===== config.mk =====
export PLATFORM = ihp-sg13g2
export DESIGN_NAME = bcd_timer_ctrl
export DESIGN_NICKNAME = d
export VERILOG_FILES = /design/src/rtl/timer_pkg.sv /design/src/rtl/bcd_digit_cell.sv /design/src/rtl/bcd_timer_ctrl.sv
export SDC_FILE = /design/constraint.sdc
export NUM_CORES = 1
export LEC_CHECK = 0
export BUFFER_PORTS_ARGS = -buffer_cell sg13g2_buf_4
export CAP_MARGIN = 20
export CELL_PAD_IN_SITES_DETAIL_PLACEMENT = 1
export CELL_PAD_IN_SITES_GLOBAL_PLACEMENT = 2
export CORE_AREA = 18 18 160 163
export CTS_BUF_LIST = sg13g2_buf_4 sg13g2_buf_8
export CTS_CLUSTER_DIAMETER = 60
export DETAILED_ROUTE_END_ITERATION = 8
export DIE_AREA = 0 0 178 181
export PLACE_DENSITY_LB_ADDON = 0.1
export SLEW_MARGIN = 20
export SYNTH_ARGS = -nofsm -noshare
export SYNTH_HDL_FRONTEND = slang
export SYNTH_SLANG_ARGS = --single-unit
export TNS_END_PERCENT = 50

===== constraint.sdc =====
create_clock -name i_clk -period 5.4 [get_ports i_clk]
set_input_delay 0.54 -clock i_clk [delete_from_list [all_inputs] [get_ports i_clk]]
set_output_delay 0.54 -clock i_clk [all_outputs]
set_load 0.005 [all_outputs]

===== src/rtl/timer_pkg.sv =====
// Shared definitions for the BCD interval timer: state encoding, digit width
// and a helper that pulls one digit's modulus-1 out of the packed DIGIT_MAX.
package timer_pkg;

    localparam int DIGIT_W = 4;

    typedef enum logic [2:0] {
        ST_IDLE = 3'd0,
        ST_SET  = 3'd1,
        ST_STOP = 3'd2,
        ST_RUN  = 3'd3,
        ST_DONE = 3'd4
    } state_t;

    // Largest legal value of digit i (4 bits per digit, digit 0 in the LSBs).
    function automatic logic [DIGIT_W-1:0] digit_max(input logic [31:0] dmax, input int i);
        return dmax[i*DIGIT_W +: DIGIT_W];
    endfunction

endpackage


===== src/rtl/bcd_digit_cell.sv =====
// One BCD digit with its own modulus. Steps up or down when enabled, wraps at
// 0 / max, and flags the wrap on o_chain so the next digit can ripple.
module bcd_digit_cell
    import timer_pkg::*;
(
    input  logic               i_clk,
    input  logic               i_reset,
    input  logic               i_step_en,
    input  logic               i_dir,       // 1 = up, 0 = down
    input  logic [DIGIT_W-1:0] i_max,
    input  logic               i_load_en,   // wins over stepping
    input  logic [DIGIT_W-1:0] i_load_val,
    output logic [DIGIT_W-1:0] o_value,
    output logic [DIGIT_W-1:0] o_step_val,  // value this cell takes if it steps now
    output logic               o_chain
);

    logic [DIGIT_W-1:0] r_value;
    logic [DIGIT_W-1:0] w_step_val;
    logic               w_wrap;

    assign w_wrap  = i_dir ? (r_value == i_max) : (r_value == '0);
    assign o_chain = i_step_en & w_wrap;

    // Post-step value; exposed so the top can detect terminal count before the edge.
    always_comb begin
        w_step_val = r_value;
        if (i_step_en) begin
            if (i_dir) w_step_val = w_wrap ? '0 : r_value + 4'd1;
            else       w_step_val = w_wrap ? i_max : r_value - 4'd1;
        end
    end

    // Digit register: load overrides step.
    always_ff @(posedge i_clk or posedge i_reset) begin
        if (i_reset)        r_value <= '0;
        else if (i_load_en) r_value <= i_load_val;
        else                r_value <= w_step_val;
    end

    assign o_value    = r_value;
    assign o_step_val = w_step_val;

endmodule


===== src/rtl/bcd_timer_ctrl.sv =====
// N-digit BCD countdown / count-up-to-target timer with optional auto-reload.
// Pairs of digits are entered from switches in SET, then the block runs on an
// external 1 Hz strobe until the terminal count.
module bcd_timer_ctrl
    import timer_pkg::*;
#(
    parameter int          NUM_DIGITS = 4,
    parameter logic [31:0] DIGIT_MAX  = 32'h0000_9959
) (
    input  logic                            i_clk,
    input  logic                            i_reset,
    input  logic                            i_tick,
    input  logic                            i_start_stop,
    input  logic                            i_set,
    input  logic                            i_clear,
    input  logic                            i_count_up,
    input  logic                            i_reload_en,
    input  logic [7:0]                      i_sw_value,
    output logic [DIGIT_W*NUM_DIGITS-1:0]   o_digits,
    output logic [2:0]                      o_state,
    output logic [$clog2(NUM_DIGITS/2):0]   o_set_pair,
    output logic                            o_running,
    output logic                            o_done,
    output logic                            o_done_pulse
);

    localparam int PAIRS = NUM_DIGITS / 2;
    localparam int PW    = $clog2(PAIRS) + 1;
    localparam int DW    = DIGIT_W * NUM_DIGITS;
    localparam logic [PW-1:0] LAST_PAIR = PW'(PAIRS - 1);

    state_t          r_state, w_state_nxt;
    logic [PW-1:0]   r_set_pair, w_set_pair_nxt;
    logic [DW-1:0]   r_load, w_load_nxt;
    logic [DW-1:0]   r_preset, w_preset_nxt;
    logic            r_mode, w_mode_nxt;          // 1 = count up
    logic            r_done_pulse, w_done_pulse_nxt;

    logic [DW-1:0]   w_clamp;                     // clamped sw_value placed at every pair slot
    logic [DW-1:0]   w_load_upd;                  // load register with current pair replaced
    logic [DW-1:0]   w_digits, w_step_digits;
    logic [DW-1:0]   w_target, w_reload_val;
    logic [DW-1:0]   w_cell_load_val;
    logic            w_cell_load_en;
    logic            w_step_req;
    logic [NUM_DIGITS-1:0] w_chain;
    logic            w_step_hit, w_at_target;
    logic            w_unused_top_wrap;

    assign w_unused_top_wrap = w_chain[NUM_DIGITS-1];

    // Clamp each switch nibble to the modulus-1 of the digit it lands on.
    for (genvar gp = 0; gp < PAIRS; gp++) begin : g_pair
        localparam logic [DIGIT_W-1:0] MAX_ONES = digit_max(DIGIT_MAX, 2*gp);
        localparam logic [DIGIT_W-1:0] MAX_TENS = digit_max(DIGIT_MAX, 2*gp + 1);
        assign w_clamp[gp*8 +: 8] = {
            (i_sw_value[7:4] > MAX_TENS) ? MAX_TENS : i_sw_value[7:4],
            (i_sw_value[3:0] > MAX_ONES) ? MAX_ONES : i_sw_value[3:0]
        };
    end

    // Load register image with the pair under edit replaced by the live switches.
    always_comb begin
        w_load_upd = r_load;
        for (int p = 0; p < PAIRS; p++) begin
            if (r_set_pair == PW'(p)) w_load_upd[p*8 +: 8] = w_clamp[p*8 +: 8];
        end
    end

    // Digit chain: each digit steps only when every lower digit wrapped.
    for (genvar gi = 0; gi < NUM_DIGITS; gi++) begin : g_digit
        logic w_en;
        if (gi == 0) begin : g_first
            assign w_en = w_step_req;
        end else begin : g_rest
            assign w_en = w_chain[gi-1];
        end
        bcd_digit_cell u_cell (
            .i_clk      (i_clk),
            .i_reset    (i_reset),
            .i_step_en  (w_en),
            .i_dir      (r_mode),
            .i_max      (digit_max(DIGIT_MAX, gi)),
            .i_load_en  (w_cell_load_en),
            .i_load_val (w_cell_load_val[gi*DIGIT_W +: DIGIT_W]),
            .o_value    (w_digits[gi*DIGIT_W +: DIGIT_W]),
            .o_step_val (w_step_digits[gi*DIGIT_W +: DIGIT_W]),
            .o_chain    (w_chain[gi])
        );
    end

    assign w_target     = r_mode ? r_preset : '0;
    assign w_reload_val = r_mode ? '0 : r_preset;
    assign w_step_hit   = (w_step_digits == w_target);
    assign w_at_target  = (w_digits == w_target);

    // Next-state, register updates and digit load/step control.
    always_comb begin
        w_state_nxt      = r_state;
        w_set_pair_nxt   = r_set_pair;
        w_load_nxt       = r_load;
        w_preset_nxt     = r_preset;
        w_mode_nxt       = r_mode;
        w_done_pulse_nxt = 1'b0;
        w_cell_load_en   = 1'b0;
        w_cell_load_val  = w_reload_val;
        w_step_req       = 1'b0;

        if (i_clear) begin
            w_state_nxt     = ST_IDLE;
            w_set_pair_nxt  = '0;
            w_load_nxt      = '0;
            w_preset_nxt    = '0;
            w_mode_nxt      = 1'b0;
            w_cell_load_en  = 1'b1;
            w_cell_load_val = '0;
        end else begin
            case (r_state)
                ST_IDLE: begin
                    if (i_set) begin
                        w_state_nxt    = ST_SET;
                        w_set_pair_nxt = '0;
                    end
                end
                ST_SET: begin
                    w_load_nxt = w_load_upd;
                    if (i_set) begin
                        if (r_set_pair == LAST_PAIR) begin
                            // Commit uses this cycle's switches, not last cycle's register.
                            w_state_nxt     = ST_STOP;
                            w_set_pair_nxt  = '0;
                            w_preset_nxt    = w_load_upd;
                            w_mode_nxt      = i_count_up;
                            w_cell_load_en  = 1'b1;
                            w_cell_load_val = i_count_up ? '0 : w_load_upd;
                        end else begin
                            w_set_pair_nxt = r_set_pair + PW'(1);
                        end
                    end
                end
                ST_STOP: begin
                    if (i_set) begin
                        w_state_nxt    = ST_SET;
                        w_set_pair_nxt = '0;
                    end else if (i_start_stop) begin
                        w_state_nxt = ST_RUN;
                    end
                end
                ST_RUN: begin
                    if (i_tick) begin
                        w_step_req = 1'b1;
                        if (w_step_hit) begin
                            w_done_pulse_nxt = 1'b1;
                            if (i_reload_en) begin
                                w_cell_load_en = 1'b1;
                                w_state_nxt    = i_start_stop ? ST_STOP : ST_RUN;
                            end else begin
                                // Stepped value already equals target; DONE beats STOP.
                                w_state_nxt = ST_DONE;
                            end
                        end else if (i_start_stop) begin
                            w_state_nxt = ST_STOP;
                        end
                    end else if (w_at_target && !i_reload_en) begin
                        // Zero-length run: finish without waiting for a tick.
                        w_state_nxt      = ST_DONE;
                        w_done_pulse_nxt = 1'b1;
                    end else if (i_start_stop) begin
                        w_state_nxt = ST_STOP;
                    end
                end
                ST_DONE: begin
                    if (i_set) begin
                        w_state_nxt    = ST_SET;
                        w_set_pair_nxt = '0;
                    end else if (i_start_stop) begin
                        w_state_nxt    = ST_STOP;
                        w_cell_load_en = 1'b1;
                    end
                end
                default: w_state_nxt = ST_IDLE;
            endcase
        end
    end

    // Control registers.
    always_ff @(posedge i_clk or posedge i_reset) begin
        if (i_reset) begin
            r_state      <= ST_IDLE;
            r_set_pair   <= '0;
            r_load       <= '0;
            r_preset     <= '0;
            r_mode       <= 1'b0;
            r_done_pulse <= 1'b0;
        end else begin
            r_state      <= w_state_nxt;
            r_set_pair   <= w_set_pair_nxt;
            r_load       <= w_load_nxt;
            r_preset     <= w_preset_nxt;
            r_mode       <= w_mode_nxt;
            r_done_pulse <= w_done_pulse_nxt;
        end
    end

    assign o_digits     = w_digits;
    assign o_state      = r_state;
    assign o_set_pair   = r_set_pair;
    assign o_running    = (r_state == ST_RUN);
    assign o_done       = (r_state == ST_DONE);
    assign o_done_pulse = r_done_pulse;

endmodule

==> results of run 1 <==
-- stage by stage --
stage | area (µm²) | std cells | util (%) | hold WS, ns | total power, µW
6_report | 8700 | 668 | 42.8 | 0.297 | 845
3_3_place_gp | 8490 | 659 | 41.7 | 0.283 | 631
5_1_grt | 8700 | 668 | 42.8 | 0.326 | 873
4_1_cts | 8700 | 668 | 42.8 | 0.296 | 847
3_5_place_dp | 8490 | 659 | 41.7 | 0.286 | 633
2_1_floorplan | 8260 | 627 | - | 0.265 | 598
-- logic make-up after synthesis --
| kind of cell | share of synthesized area (%) |
|---|---|
| DFF | 28.5 |
| AOI/OAI and AO/OA | 17.7 |
| muxes | 5.67 |
| and+or+nand+nor | 33.1 |
| buffers and inverters | 11.8 |
| xor gates and xnor gates | 3.17 |
-- worst min-delay path by stage --
stage                                      from                     to  slack (ns)
after floorplan           r_load[7]$_DFFE_PP0P_  r_load[7]$_DFFE_PP0P_        0.26
after global placement    r_load[3]$_DFFE_PP0P_  r_load[3]$_DFFE_PP0P_        0.28
after detailed placement  r_load[2]$_DFFE_PP0P_  r_load[2]$_DFFE_PP0P_        0.29
after CTS                 r_load[2]$_DFFE_PP0P_  r_load[2]$_DFFE_PP0P_        0.30
after global routing      r_load[1]$_DFFE_PP0P_  r_load[1]$_DFFE_PP0P_        0.33
final                     r_load[1]$_DFFE_PP0P_  r_load[1]$_DFFE_PP0P_        0.30
-- layout make-up --
class | count | share of cell area, %
Multi-Input combinational cell | 475 | 56.6
Sequential cell | 48 | 27.0
Timing Repair Buffer | 101 | 11.7
Clock buffer | 9 | 2.44
Inverter | 35 | 2.27
-- routing by layer --
metal	wire length (µm)	vias to the layer above	global-route usage, %
Metal1	-	2305	-
Metal5	0	-	0
Metal4	466	0	0.0959
Metal2	11500	2185	22.5
Metal3	9280	81	13.9
-- cell usage after synthesis, drive strengths merged --
library cell and n:
nor4 14, or3 9, o21ai 56, nand3 31, nor3 33, xnor2 14
nand3b 18, or4 5, a21o 19, inv 35, a221oi 8, nor2 47
and2 14, and3 4, nor2b 19, dfrbpq 48, xor2 4, nand4 15
nand2 42, a21oi 40, a22oi 20, mux4 1, and4 4, nand2b 23
or2 12, mux2 23, buf 69
-- worst max-delay path, delay by kind of cell (launching register included) --
family | cells | cell delay, ns
simple gates | 4 | 0.77
buf+inv | 5 | 0.97
flops | 1 | 0.24
compound gates | 4 | 0.60
mux | 2 | 0.52
-- power by group through the flow --
| stage | combinational [µW] | sequential (µW) | clock [µW] |
|---|---|---|---|
| floorplan | 91.6 | 506 | 0 |
| global placement | 121 | 511 | 0 |
| detailed placement | 122 | 511 | 0 |
| CTS | 123 | 506 | 218 |
| global route | 135 | 507 | 231 |
| finish | 123 | 506 | 216 |
-- registers in the layout (all words and copies together) (netlist names) --
register / flops
g_digit.u_cell.o_value: 16
r_preset: 16
r_load: 9
o_state: 3
o_set_pair: 2
o_done_pulse: 1
r_mode: 1
==> impl_metrics.env, run 1 <==
export IMPL_ys_warnings_count=1
export IMPL_initial_core_util_pct=40.6
export IMPL_hold_fix_buffers_cts=0
export IMPL_timing_critical_path_fanout_max=8
export IMPL_pin_count_of_the_biggest_net_entering_global_routing=9
export IMPL_final_report_max_slew_violation_count=0
export IMPL_die_height_um=181
export IMPL_dieWidth_um=178
export IMPL_critical_path_cell_chain="buf_1, buf_1, buf_1, buf_1, nand3_1, a21o_1, nor3_2, a21oi_1, a221oi_1, mux4_1, nor4_2, and2_2, a21o_1, buf_1, mux2_2"
export IMPL_worstPathArrival_ns=3.28
export IMPL_maxCapViolCount=0
export IMPL_final_period_minus_worst_setup_slack_ns=3.22
export IMPL_cts_tree="built"
export IMPL_worst_hold_path_type="register to register"
export IMPL_power_leakage_uw=0.702
export IMPL_result_of_the_run="completed"
export IMPL_max_fanout_violation_count=0
export IMPL_r2r_worst_path_depth=15
export IMPL_synthesized_nets=643
export IMPL_gr_usage_all_layers_pct=8.93
export IMPL_synthesis_instances=627
export IMPL_critical_path_most_common_cell="sg13g2_buf_1"
export IMPL_cpMaxStageDelayCell="sg13g2_mux4_1"
export IMPL_floorplan_tapcells=0
export IMPL_clkPwrFrac_pct=25.6
export IMPL_crit_start="r_mode$_DFFE_PP0P_"
export IMPL_cts_htree_levels=3
export IMPL_antenna_found_initial=0
export IMPL_fill_cells=1497
export IMPL_final_antenna_net_count=0
export IMPL_worst_hold_path_num_cells=2
export IMPL_ctsResizeCount=0
export IMPL_required_ns=5.46
export IMPL_remaining_drc_errors=0
export IMPL_power_frac_seq_pct=59.9
export IMPL_gr_total_overflow=0
export IMPL_first_global_vias=4809
export IMPL_netlist_area_um2=8260
export IMPL_cts_buffers_inserted=9
export IMPL_regArea_um2=2350
export IMPL_power_density_nw_per_um2=97.1
export IMPL_worst_slew_pin_transition_ns=0.477
export IMPL_worst_ir_drop_vdd_mv=1.47
export IMPL_multi_input_area_um2=4930
export IMPL_detailroute_via_count=4571
export IMPL_finalNetCount=686
export IMPL_totalNegativeSetupSlack_ns=0
export IMPL_clock_tree_root_driver_cell="sg13g2_buf_8"
export IMPL_wl_per_cell_um=31.8
export IMPL_gp_congestion=0.474
export IMPL_numPortBuffers=39
export IMPL_switching_share_pct=20.3
export IMPL_achievable_frequency_ghz=0.311
export IMPL_clock_sinks=48
export IMPL_timing_final_ws_setup_ns=2.18
export IMPL_switching_power_uw=171
export IMPL_post_synth_top_area_fraction_pct=28.5
export IMPL_fin_skew_ns=0.00284
export IMPL_die_area_um2=32200
export IMPL_clk_latency_ns=0.18
export IMPL_synth_seq_cells=48
export IMPL_rsz0062_at_grt="false"
export IMPL_report_final_hold_viol_count=0
export IMPL_timing_critical_path_to="g_digit[0].u_cell.o_value[3]$_DFF_PP0_"
export IMPL_placement_rows=38
export IMPL_totalWireLength_um=21200
export IMPL_crit_reg2reg_launch="r_mode$_DFFE_PP0P_"
export IMPL_timing_critical_path_from_type="register"
export IMPL_path_clk_slew_ns=0.03
export IMPL_drt_pre_antenna_iters=5
export IMPL_dr_first_iter_drc_count=289
export IMPL_regToRegSetupSlack_ns=2.18
export IMPL_cell_internal_pwr_uw=673
export IMPL_critPathMaxStageDelay_ns=0.29
export IMPL_slew_limit_headroom_pct=81.0
export IMPL_grt_pass1_wl_um=33200
export IMPL_finalSetupViolations=0
export IMPL_mostFrequentLayoutCells="62 x sg13g2_buf_1, 56 x sg13g2_o21ai_1, 48 x sg13g2_dfrbpq_1"
export IMPL_n_antenna_cell=0
export IMPL_synth_top_area_cell="sg13g2_dfrbpq_1"
export IMPL_synthesis_area_per_instance_um2=13.2
export IMPL_most_common_cell_after_layout_fill_and_taps_aside="sg13g2_buf_1"
export IMPL_pwr_share_comb_pct=14.5
export IMPL_timing_final_crit_share_pct=59.6
export IMPL_crit_reg2reg_capture="g_digit[0].u_cell.o_value[3]$_DFF_PP0_"
export IMPL_viasPerCell=6.84
export IMPL_yosys_top_cells_area="sg13g2_dfrbpq_1 28%, sg13g2_o21ai_1 6.2%, sg13g2_a21oi_1 4.1%, sg13g2_nor2_1 4.0%, sg13g2_buf_1 3.8%"
export IMPL_hpwlAfterDp_um=17200
export IMPL_core_region_area_um2=20300
export IMPL_drive_above_1_share_pct=10.9
export IMPL_synth_cell_type_count=43
export IMPL_areaGrowthSynthToFinish_pct=5.43
export IMPL_seq_area_frac_synth_pct=28.5
export IMPL_clockBufferDepth=2
export IMPL_post_cts_repair_setup_buffers=0
export IMPL_timing_setup_critical_path_class="register to register"
export IMPL_io_pins=40
export IMPL_preCtsSetupSlack_ns=2.23
export IMPL_end_kind="register"
(Power assumes the default switching activity.)
==> inputs of run 2 (changes only) <==
--- a/config.mk
+++ b/config.mk
@@ -9,11 +9,11 @@
 export CAP_MARGIN = 20
 export CELL_PAD_IN_SITES_DETAIL_PLACEMENT = 1
 export CELL_PAD_IN_SITES_GLOBAL_PLACEMENT = 2
-export CORE_AREA = 18 18 160 163
+export CORE_AREA = 18 18 171 174
 export CTS_BUF_LIST = sg13g2_buf_4 sg13g2_buf_8
 export CTS_CLUSTER_DIAMETER = 60
 export DETAILED_ROUTE_END_ITERATION = 8
-export DIE_AREA = 0 0 178 181
+export DIE_AREA = 0 0 189 192
 export PLACE_DENSITY_LB_ADDON = 0.1
 export SLEW_MARGIN = 20
 export SYNTH_ARGS = -nofsm -noshare
==> constraint.sdc (replaced) <==
create_clock -name i_clk -period 2.95 [get_ports i_clk]
set_input_delay 0.295 -clock i_clk [delete_from_list [all_inputs] [get_ports i_clk]]
set_output_delay 0.295 -clock i_clk [all_outputs]
set_load 0.005 [all_outputs]
==> run 2 against run 1 <==
Against the previous run: critical path depth down 3; fmax up 20%; worst setup slack worse by 1.9 ns; total power grew 82%.
==> impl_metrics.env, run 2 (synthesized netlist as in run 1, its figures left out) <==
export IMPL_rsz0062_at_grt="false"
export IMPL_clockBufferDepth=2
export IMPL_clk_latency_ns=0.18
export IMPL_cell_depth_of_the_worst_setup_path=12
export IMPL_timing_final_crit_share_pct=90.8
export IMPL_timing_setup_critical_path_class="register to register"
export IMPL_path_clk_slew_ns=0.03
export IMPL_io_pins=40
export IMPL_wl_metal3_um=9560
export IMPL_critical_path_most_common_cell="sg13g2_a21o_1"
export IMPL_postPlaceCellArea_um2=8520
export IMPL_viasPerCell=6.82
export IMPL_core_region_area_um2=23700
export IMPL_achievable_frequency_ghz=0.373
export IMPL_cts_htree_levels=3
export IMPL_cell_internal_pwr_uw=1230
export IMPL_worst_slew_pin_transition_ns=0.448
export IMPL_power_density_nw_per_um2=176
export IMPL_drive_above_1_share_pct=11.4
export IMPL_clkPwrFrac_pct=25.0
export IMPL_floorplan_tapcells=0
export IMPL_die_height_um=192
export IMPL_end_kind="register"
export IMPL_mostFrequentLayoutCells="63 x sg13g2_buf_1, 56 x sg13g2_o21ai_1, 48 x sg13g2_dfrbpq_1"
export IMPL_totalWireLength_um=22000
export IMPL_cts_buffers_inserted=9
export IMPL_fin_hold_ws_ns=0.276
export IMPL_antenna_found_initial=0
export IMPL_final_antenna_net_count=0
export IMPL_hold_fix_buffers_cts=0
export IMPL_totalNegativeSetupSlack_ns=0
export IMPL_fin_area_um2=8750
export IMPL_final_period_minus_worst_setup_slack_ns=2.68
export IMPL_regToRegSetupSlack_ns=0.27
export IMPL_pin_count_of_the_biggest_net_entering_global_routing=9
export IMPL_placement_rows=41
export IMPL_maxCapViolCount=0
export IMPL_first_global_vias=4837
export IMPL_power_frac_seq_pct=60.4
export IMPL_r2r_worst_path_depth=12
export IMPL_metal4_wirelength_um=676
export IMPL_most_common_cell_after_layout_fill_and_taps_aside="sg13g2_buf_1"
export IMPL_dr_first_iter_drc_count=250
export IMPL_final_report_max_slew_violation_count=0
export IMPL_grt_pass1_wl_um=33900
export IMPL_result_of_the_run="completed"
export IMPL_required_ns=3.01
export IMPL_gr_usage_all_layers_pct=8.21
export IMPL_worst_hold_path_type="primary input to register"
export IMPL_clock_tree_root_driver_cell="sg13g2_buf_8"
export IMPL_max_fanout_violation_count=0
export IMPL_initial_core_util_pct=34.9
export IMPL_switching_power_uw=304
export IMPL_final_cell_count_without_fillers=673
export IMPL_pwr_share_comb_pct=14.6
export IMPL_critical_path_cell_chain="buf_1, or3_1, a21o_1, nor3_2, a21oi_1, a221oi_1, mux4_1, nor4_2, and2_2, a21o_1, buf_2, mux2_2"
export IMPL_worstPathArrival_ns=2.74
export IMPL_timing_critical_path_to="g_digit[0].u_cell.o_value[3]$_DFF_PP0_"
export IMPL_finalSetupViolations=0
export IMPL_critPathMaxStageDelay_ns=0.29
export IMPL_timing_critical_path_from_type="register"
export IMPL_cts_tree="built"
export IMPL_clock_sinks=48
export IMPL_fin_skew_ns=0.00254
export IMPL_numPortBuffers=39
export IMPL_slew_limit_headroom_pct=82.1
export IMPL_finalNetCount=691
export IMPL_areaGrowthSynthToFinish_pct=6.02
export IMPL_power_leakage_uw=0.904
export IMPL_design_power_total_uw=1540
export IMPL_worstPathBufferInverterCount=2
export IMPL_gp_congestion=0.482
export IMPL_report_final_hold_viol_count=0
export IMPL_crit_reg2reg_capture="g_digit[0].u_cell.o_value[3]$_DFF_PP0_"
export IMPL_timing_critical_path_fanout_max=8
export IMPL_cpMaxStageDelayCell="sg13g2_mux4_1"
export IMPL_detailroute_via_count=4587
export IMPL_wl_per_cell_um=32.6
export IMPL_die_area_um2=36300
export IMPL_wirelength_metal2_um=11700
export IMPL_hpwlAfterDp_um=18200
export IMPL_switching_share_pct=19.7
export IMPL_drt_pre_antenna_iters=4
export IMPL_worst_ir_drop_vdd_mv=3.14
export IMPL_ctsResizeCount=0
export IMPL_dr_top_layer="Metal4"
export IMPL_dieWidth_um=189
export IMPL_dp_cells=662
export IMPL_crit_start="r_mode$_DFFE_PP0P_"
export IMPL_n_antenna_cell=0
export IMPL_kind_of_cell_with_the_highest_combined_delay_on_the_critical_path="simple AND/OR/NAND/NOR gates"
export IMPL_remaining_drc_errors=0
export IMPL_crit_reg2reg_launch="r_mode$_DFFE_PP0P_"
export IMPL_gr_total_overflow=0
-- run 2: changes by cell type in the layout (fill, tap and decap cells not counted) --
cell	change
sg13g2_buf_1	+1
sg13g2_buf_2	+3
sg13g2_buf_4	+1
-- run 2: timing repair --
action | in CTS | in global routing
setup endpoints to repair | 0 | 11
setup buffers | 0 | 2
hold endpoints to repair | 0 | 0
-- run 2: worst min-delay path by stage --
stage,startpoint,to,slack (ns),cells after the start
2_1_floorplan,r_load[7]$_DFFE_PP0P_,r_load[7]$_DFFE_PP0P_,0.26,2
3_3_place_gp,r_load[3]$_DFFE_PP0P_,r_load[3]$_DFFE_PP0P_,0.29,2
3_5_place_dp,r_load[3]$_DFFE_PP0P_,r_load[3]$_DFFE_PP0P_,0.29,2
4_1_cts,i_set,o_set_pair[1]$_DFFE_PP0P_,0.27,2
5_1_grt,i_set,o_set_pair[1]$_DFFE_PP0P_,0.27,2
6_report,i_set,o_set_pair[1]$_DFFE_PP0P_,0.28,2
-- run 2: final cells by class --
cell class                      count  area (µm²)
Timing Repair Buffer              106        1070
Clock buffer                        9         212
Fill cell                        1792       14900
Sequential cell                    48        2350
Inverter                           35         198
Multi-Input combinational cell    475        4930
-- run 2: per-layer routing --
| metal | GRT usage, % | vias up |
|---|---|---|
| Metal2 | 21.4 | 2202 |
| Metal5 | 0 | - |
| Metal1 | - | 2321 |
| Metal3 | 12.4 | 64 |
| Metal4 | 0.289 | 0 |
-- run 2: worst register-to-register path: stages (launching register included) --
cell             delay, ns
sg13g2_dfrbpq_1       0.21
sg13g2_buf_1          0.15
sg13g2_or3_1          0.19
sg13g2_a21o_1         0.19
sg13g2_nor3_2         0.18
sg13g2_a21oi_1        0.12
sg13g2_a221oi_1       0.17
sg13g2_mux4_1         0.29
sg13g2_nor4_2         0.26
sg13g2_and2_2         0.20
sg13g2_a21o_1         0.21
sg13g2_buf_2          0.19
sg13g2_mux2_2         0.20
-- run 2: metrics by stage --
step                      utilization (%)  setup WS, ns
after floorplan                         -         0.728
after global placement               36.0         0.317
after detailed placement             36.0         0.181
after CTS                            36.9         0.159
after global routing                 37.0         0.133
final                                37.0         0.271
-- run 2: power by group through the flow --
stage	combinational [µW]	clock, µW	sequential [µW]
2_1_floorplan	168	0	927
3_3_place_gp	222	0	935
3_5_place_dp	225	0	937
4_1_cts	226	396	928
5_1_grt	249	419	930
6_report	224	385	928
==> inputs of run 3 (changes only) <==
--- a/config.mk
+++ b/config.mk
@@ -14,7 +14,9 @@
 export CTS_CLUSTER_DIAMETER = 60
 export DETAILED_ROUTE_END_ITERATION = 8
 export DIE_AREA = 0 0 189 192
+export GPL_ROUTABILITY_DRIVEN = 0
 export PLACE_DENSITY_LB_ADDON = 0.1
+export REMOVE_ABC_BUFFERS = 1
 export SLEW_MARGIN = 20
 export SYNTH_ARGS = -nofsm -noshare
 export SYNTH_HDL_FRONTEND = slang
==> run 3 against run 2 <==
Against the previous run: die area unchanged; clock power increased by 1%; worst hold slack gained 0.018 ns.
==> impl_metrics.env, run 3 (synthesized netlist as in run 1, its figures left out) <==
export IMPL_rsz0062_at_grt="false"
export IMPL_hpwlAfterDp_um=18000
export IMPL_clock_sinks=48
export IMPL_fill_cells=1768
export IMPL_grt_pass1_wl_um=33100
export IMPL_clk_latency_ns=0.18
export IMPL_timing_critical_path_fanout_max=8
export IMPL_wl_metal3_um=9840
export IMPL_final_report_max_slew_violation_count=0
export IMPL_max_fanout_violation_count=0
export IMPL_cell_internal_pwr_uw=1230
export IMPL_clockBufferDepth=2
export IMPL_power_frac_seq_pct=60.1
export IMPL_remaining_drc_errors=0
export IMPL_first_global_vias=4736
export IMPL_crit_reg2reg_launch="r_mode$_DFFE_PP0P_"
export IMPL_finalNetCount=694
export IMPL_floorplan_tapcells=0
export IMPL_fin_skew_ns=0.00439
export IMPL_worst_hold_path_type="register to register"
export IMPL_multi_input_area_um2=4930
export IMPL_totalWireLength_um=21600
export IMPL_final_cell_count_without_fillers=676
export IMPL_dieWidth_um=189
export IMPL_path_clk_slew_ns=0.03
export IMPL_report_final_hold_viol_count=0
export IMPL_finalSetupViolations=0
export IMPL_die_height_um=192
export IMPL_regArea_um2=2350
export IMPL_final_antenna_net_count=0
export IMPL_numPortBuffers=39
export IMPL_core_region_area_um2=23700
export IMPL_pwr_share_comb_pct=14.6
export IMPL_slew_limit_headroom_pct=80.6
export IMPL_worst_slew_pin_transition_ns=0.485
export IMPL_pin_count_of_the_biggest_net_entering_global_routing=9
export IMPL_antenna_found_initial=0
export IMPL_detailroute_via_count=4603
export IMPL_most_common_cell_after_layout_fill_and_taps_aside="sg13g2_buf_1"
export IMPL_maxCapViolCount=0
export IMPL_cts_buffers_inserted=9
export IMPL_timing_critical_path_from_type="register"
export IMPL_crit_start="r_mode$_DFFE_PP0P_"
export IMPL_areaGrowthSynthToFinish_pct=6.18
export IMPL_dp_cells=665
export IMPL_required_ns=3.01
export IMPL_final_period_minus_worst_setup_slack_ns=2.75
export IMPL_totalNegativeSetupSlack_ns=0
export IMPL_mostFrequentLayoutCells="68 x sg13g2_buf_1, 56 x sg13g2_o21ai_1, 48 x sg13g2_dfrbpq_1"
export IMPL_cts_tree="built"
export IMPL_drive_above_1_share_pct=11.1
export IMPL_clock_tree_root_driver_cell="sg13g2_buf_8"
export IMPL_timing_final_ws_setup_ns=0.195
export IMPL_drt_pre_antenna_iters=4
export IMPL_worst_ir_drop_vdd_mv=3.11
export IMPL_placement_rows=41
export IMPL_power_density_nw_per_um2=176
export IMPL_wirelength_metal2_um=11200
export IMPL_preCtsSetupSlack_ns=0.165
export IMPL_achievable_frequency_ghz=0.363
export IMPL_switching_power_uw=308
export IMPL_worstPathArrival_ns=2.81
export IMPL_n_antenna_cell=0
export IMPL_clkPwrFrac_pct=25.3
export IMPL_dr_first_iter_drc_count=251
export IMPL_viasPerCell=6.81
export IMPL_io_pins=40
export IMPL_end_kind="register"
export IMPL_timing_final_crit_share_pct=93.4
export IMPL_gr_total_overflow=0
export IMPL_result_of_the_run="completed"
export IMPL_worst_hold_startpoint="r_load[7]$_DFFE_PP0P_"
export IMPL_initial_core_util_pct=34.9
export IMPL_gr_usage_all_layers_pct=8.10
export IMPL_power_leakage_uw=0.902
export IMPL_die_area_um2=36300
export IMPL_wl_per_cell_um=31.9
export IMPL_metal4_wirelength_um=570
export IMPL_cts_htree_levels=3
export IMPL_switching_share_pct=20.0
export IMPL_timing_setup_critical_path_class="register to register"
-- run 3: power by group through the flow --
stage          logic (µW)  clock network, µW  registers (µW)
2_1_floorplan         131                  0             936
3_3_place_gp          224                  0             935
3_5_place_dp          226                  0             936
4_1_cts               228                395             928
5_1_grt               250                418             930
6_report              225                390             928
-- run 3: worst paths after layout --
check / endpoint / slack, ns / depth (start not counted)
worst min-delay path: r_load[7]$_DFFE_PP0P_ / 0.29 / 2
min in group asynchronous: r_load[1]$_DFFE_PP0P_ / 0.47 / 2
worst max register to register: g_digit[0].u_cell.o_value[3]$_DFF_PP0_ / 0.20 / 13
max in group asynchronous: g_digit[3].u_cell.o_value[0]$_DFF_PP0_ / 1.78 / 5
worst max-delay path: g_digit[0].u_cell.o_value[3]$_DFF_PP0_ / 0.20 / 13
worst min register to register: r_load[7]$_DFFE_PP0P_ / 0.29 / 2
-- run 3: what timing repair did --
| item | 4_1_cts | 5_1_grt |
|---|---|---|
| hold buffers | 0 | 0 |
| setup buffers | 0 | 2 |
| endpoints found under the setup margin | 0 | 2 |
| gates resized for setup | 0 | 0 |
-- run 3: final cells by class --
type                       instances  share of cell area, %
inverter                          35                   2.26
timing repair buffer             109                   12.3
clock buffer                       9                   2.42
sequential                        48                   26.8
multi-input combinational        475                   56.2
-- run 3: through the flow --
step | hold WS (ns) | utilization [%] | cell area, µm² | power (µW)
floorplan | 0.263 | - | 7480 | 1070
CTS | 0.299 | 37.0 | 8750 | 1550
detailed placement | 0.288 | 36.1 | 8540 | 1160
global placement | 0.283 | 36.1 | 8540 | 1160
finish | 0.295 | 37.1 | 8770 | 1540
global route | 0.317 | 37.1 | 8770 | 1600
-- run 3: metal layers --
metal | GRT usage [%] | up-vias | share of wire, %
Metal5 | 0 | - | 0
Metal4 | 0.0628 | 0 | 2.6
Metal3 | 12.9 | 96 | 46
Metal2 | 20.5 | 2187 | 52
Metal1 | - | 2320 | -
-- run 3: critical path, cell delays in order, from the launching register on --
cell             delay, ns
sg13g2_dfrbpq_1       0.24
sg13g2_buf_1          0.18
sg13g2_buf_1          0.17
sg13g2_nor4_1         0.31
sg13g2_nand2b_1       0.14
sg13g2_nand3_1        0.10
sg13g2_a22oi_1        0.24
sg13g2_xnor2_1        0.14
sg13g2_a221oi_1       0.12
sg13g2_nor4_2         0.20
sg13g2_and2_2         0.18
sg13g2_a21o_1         0.21
sg13g2_buf_2          0.19
sg13g2_mux2_2         0.20
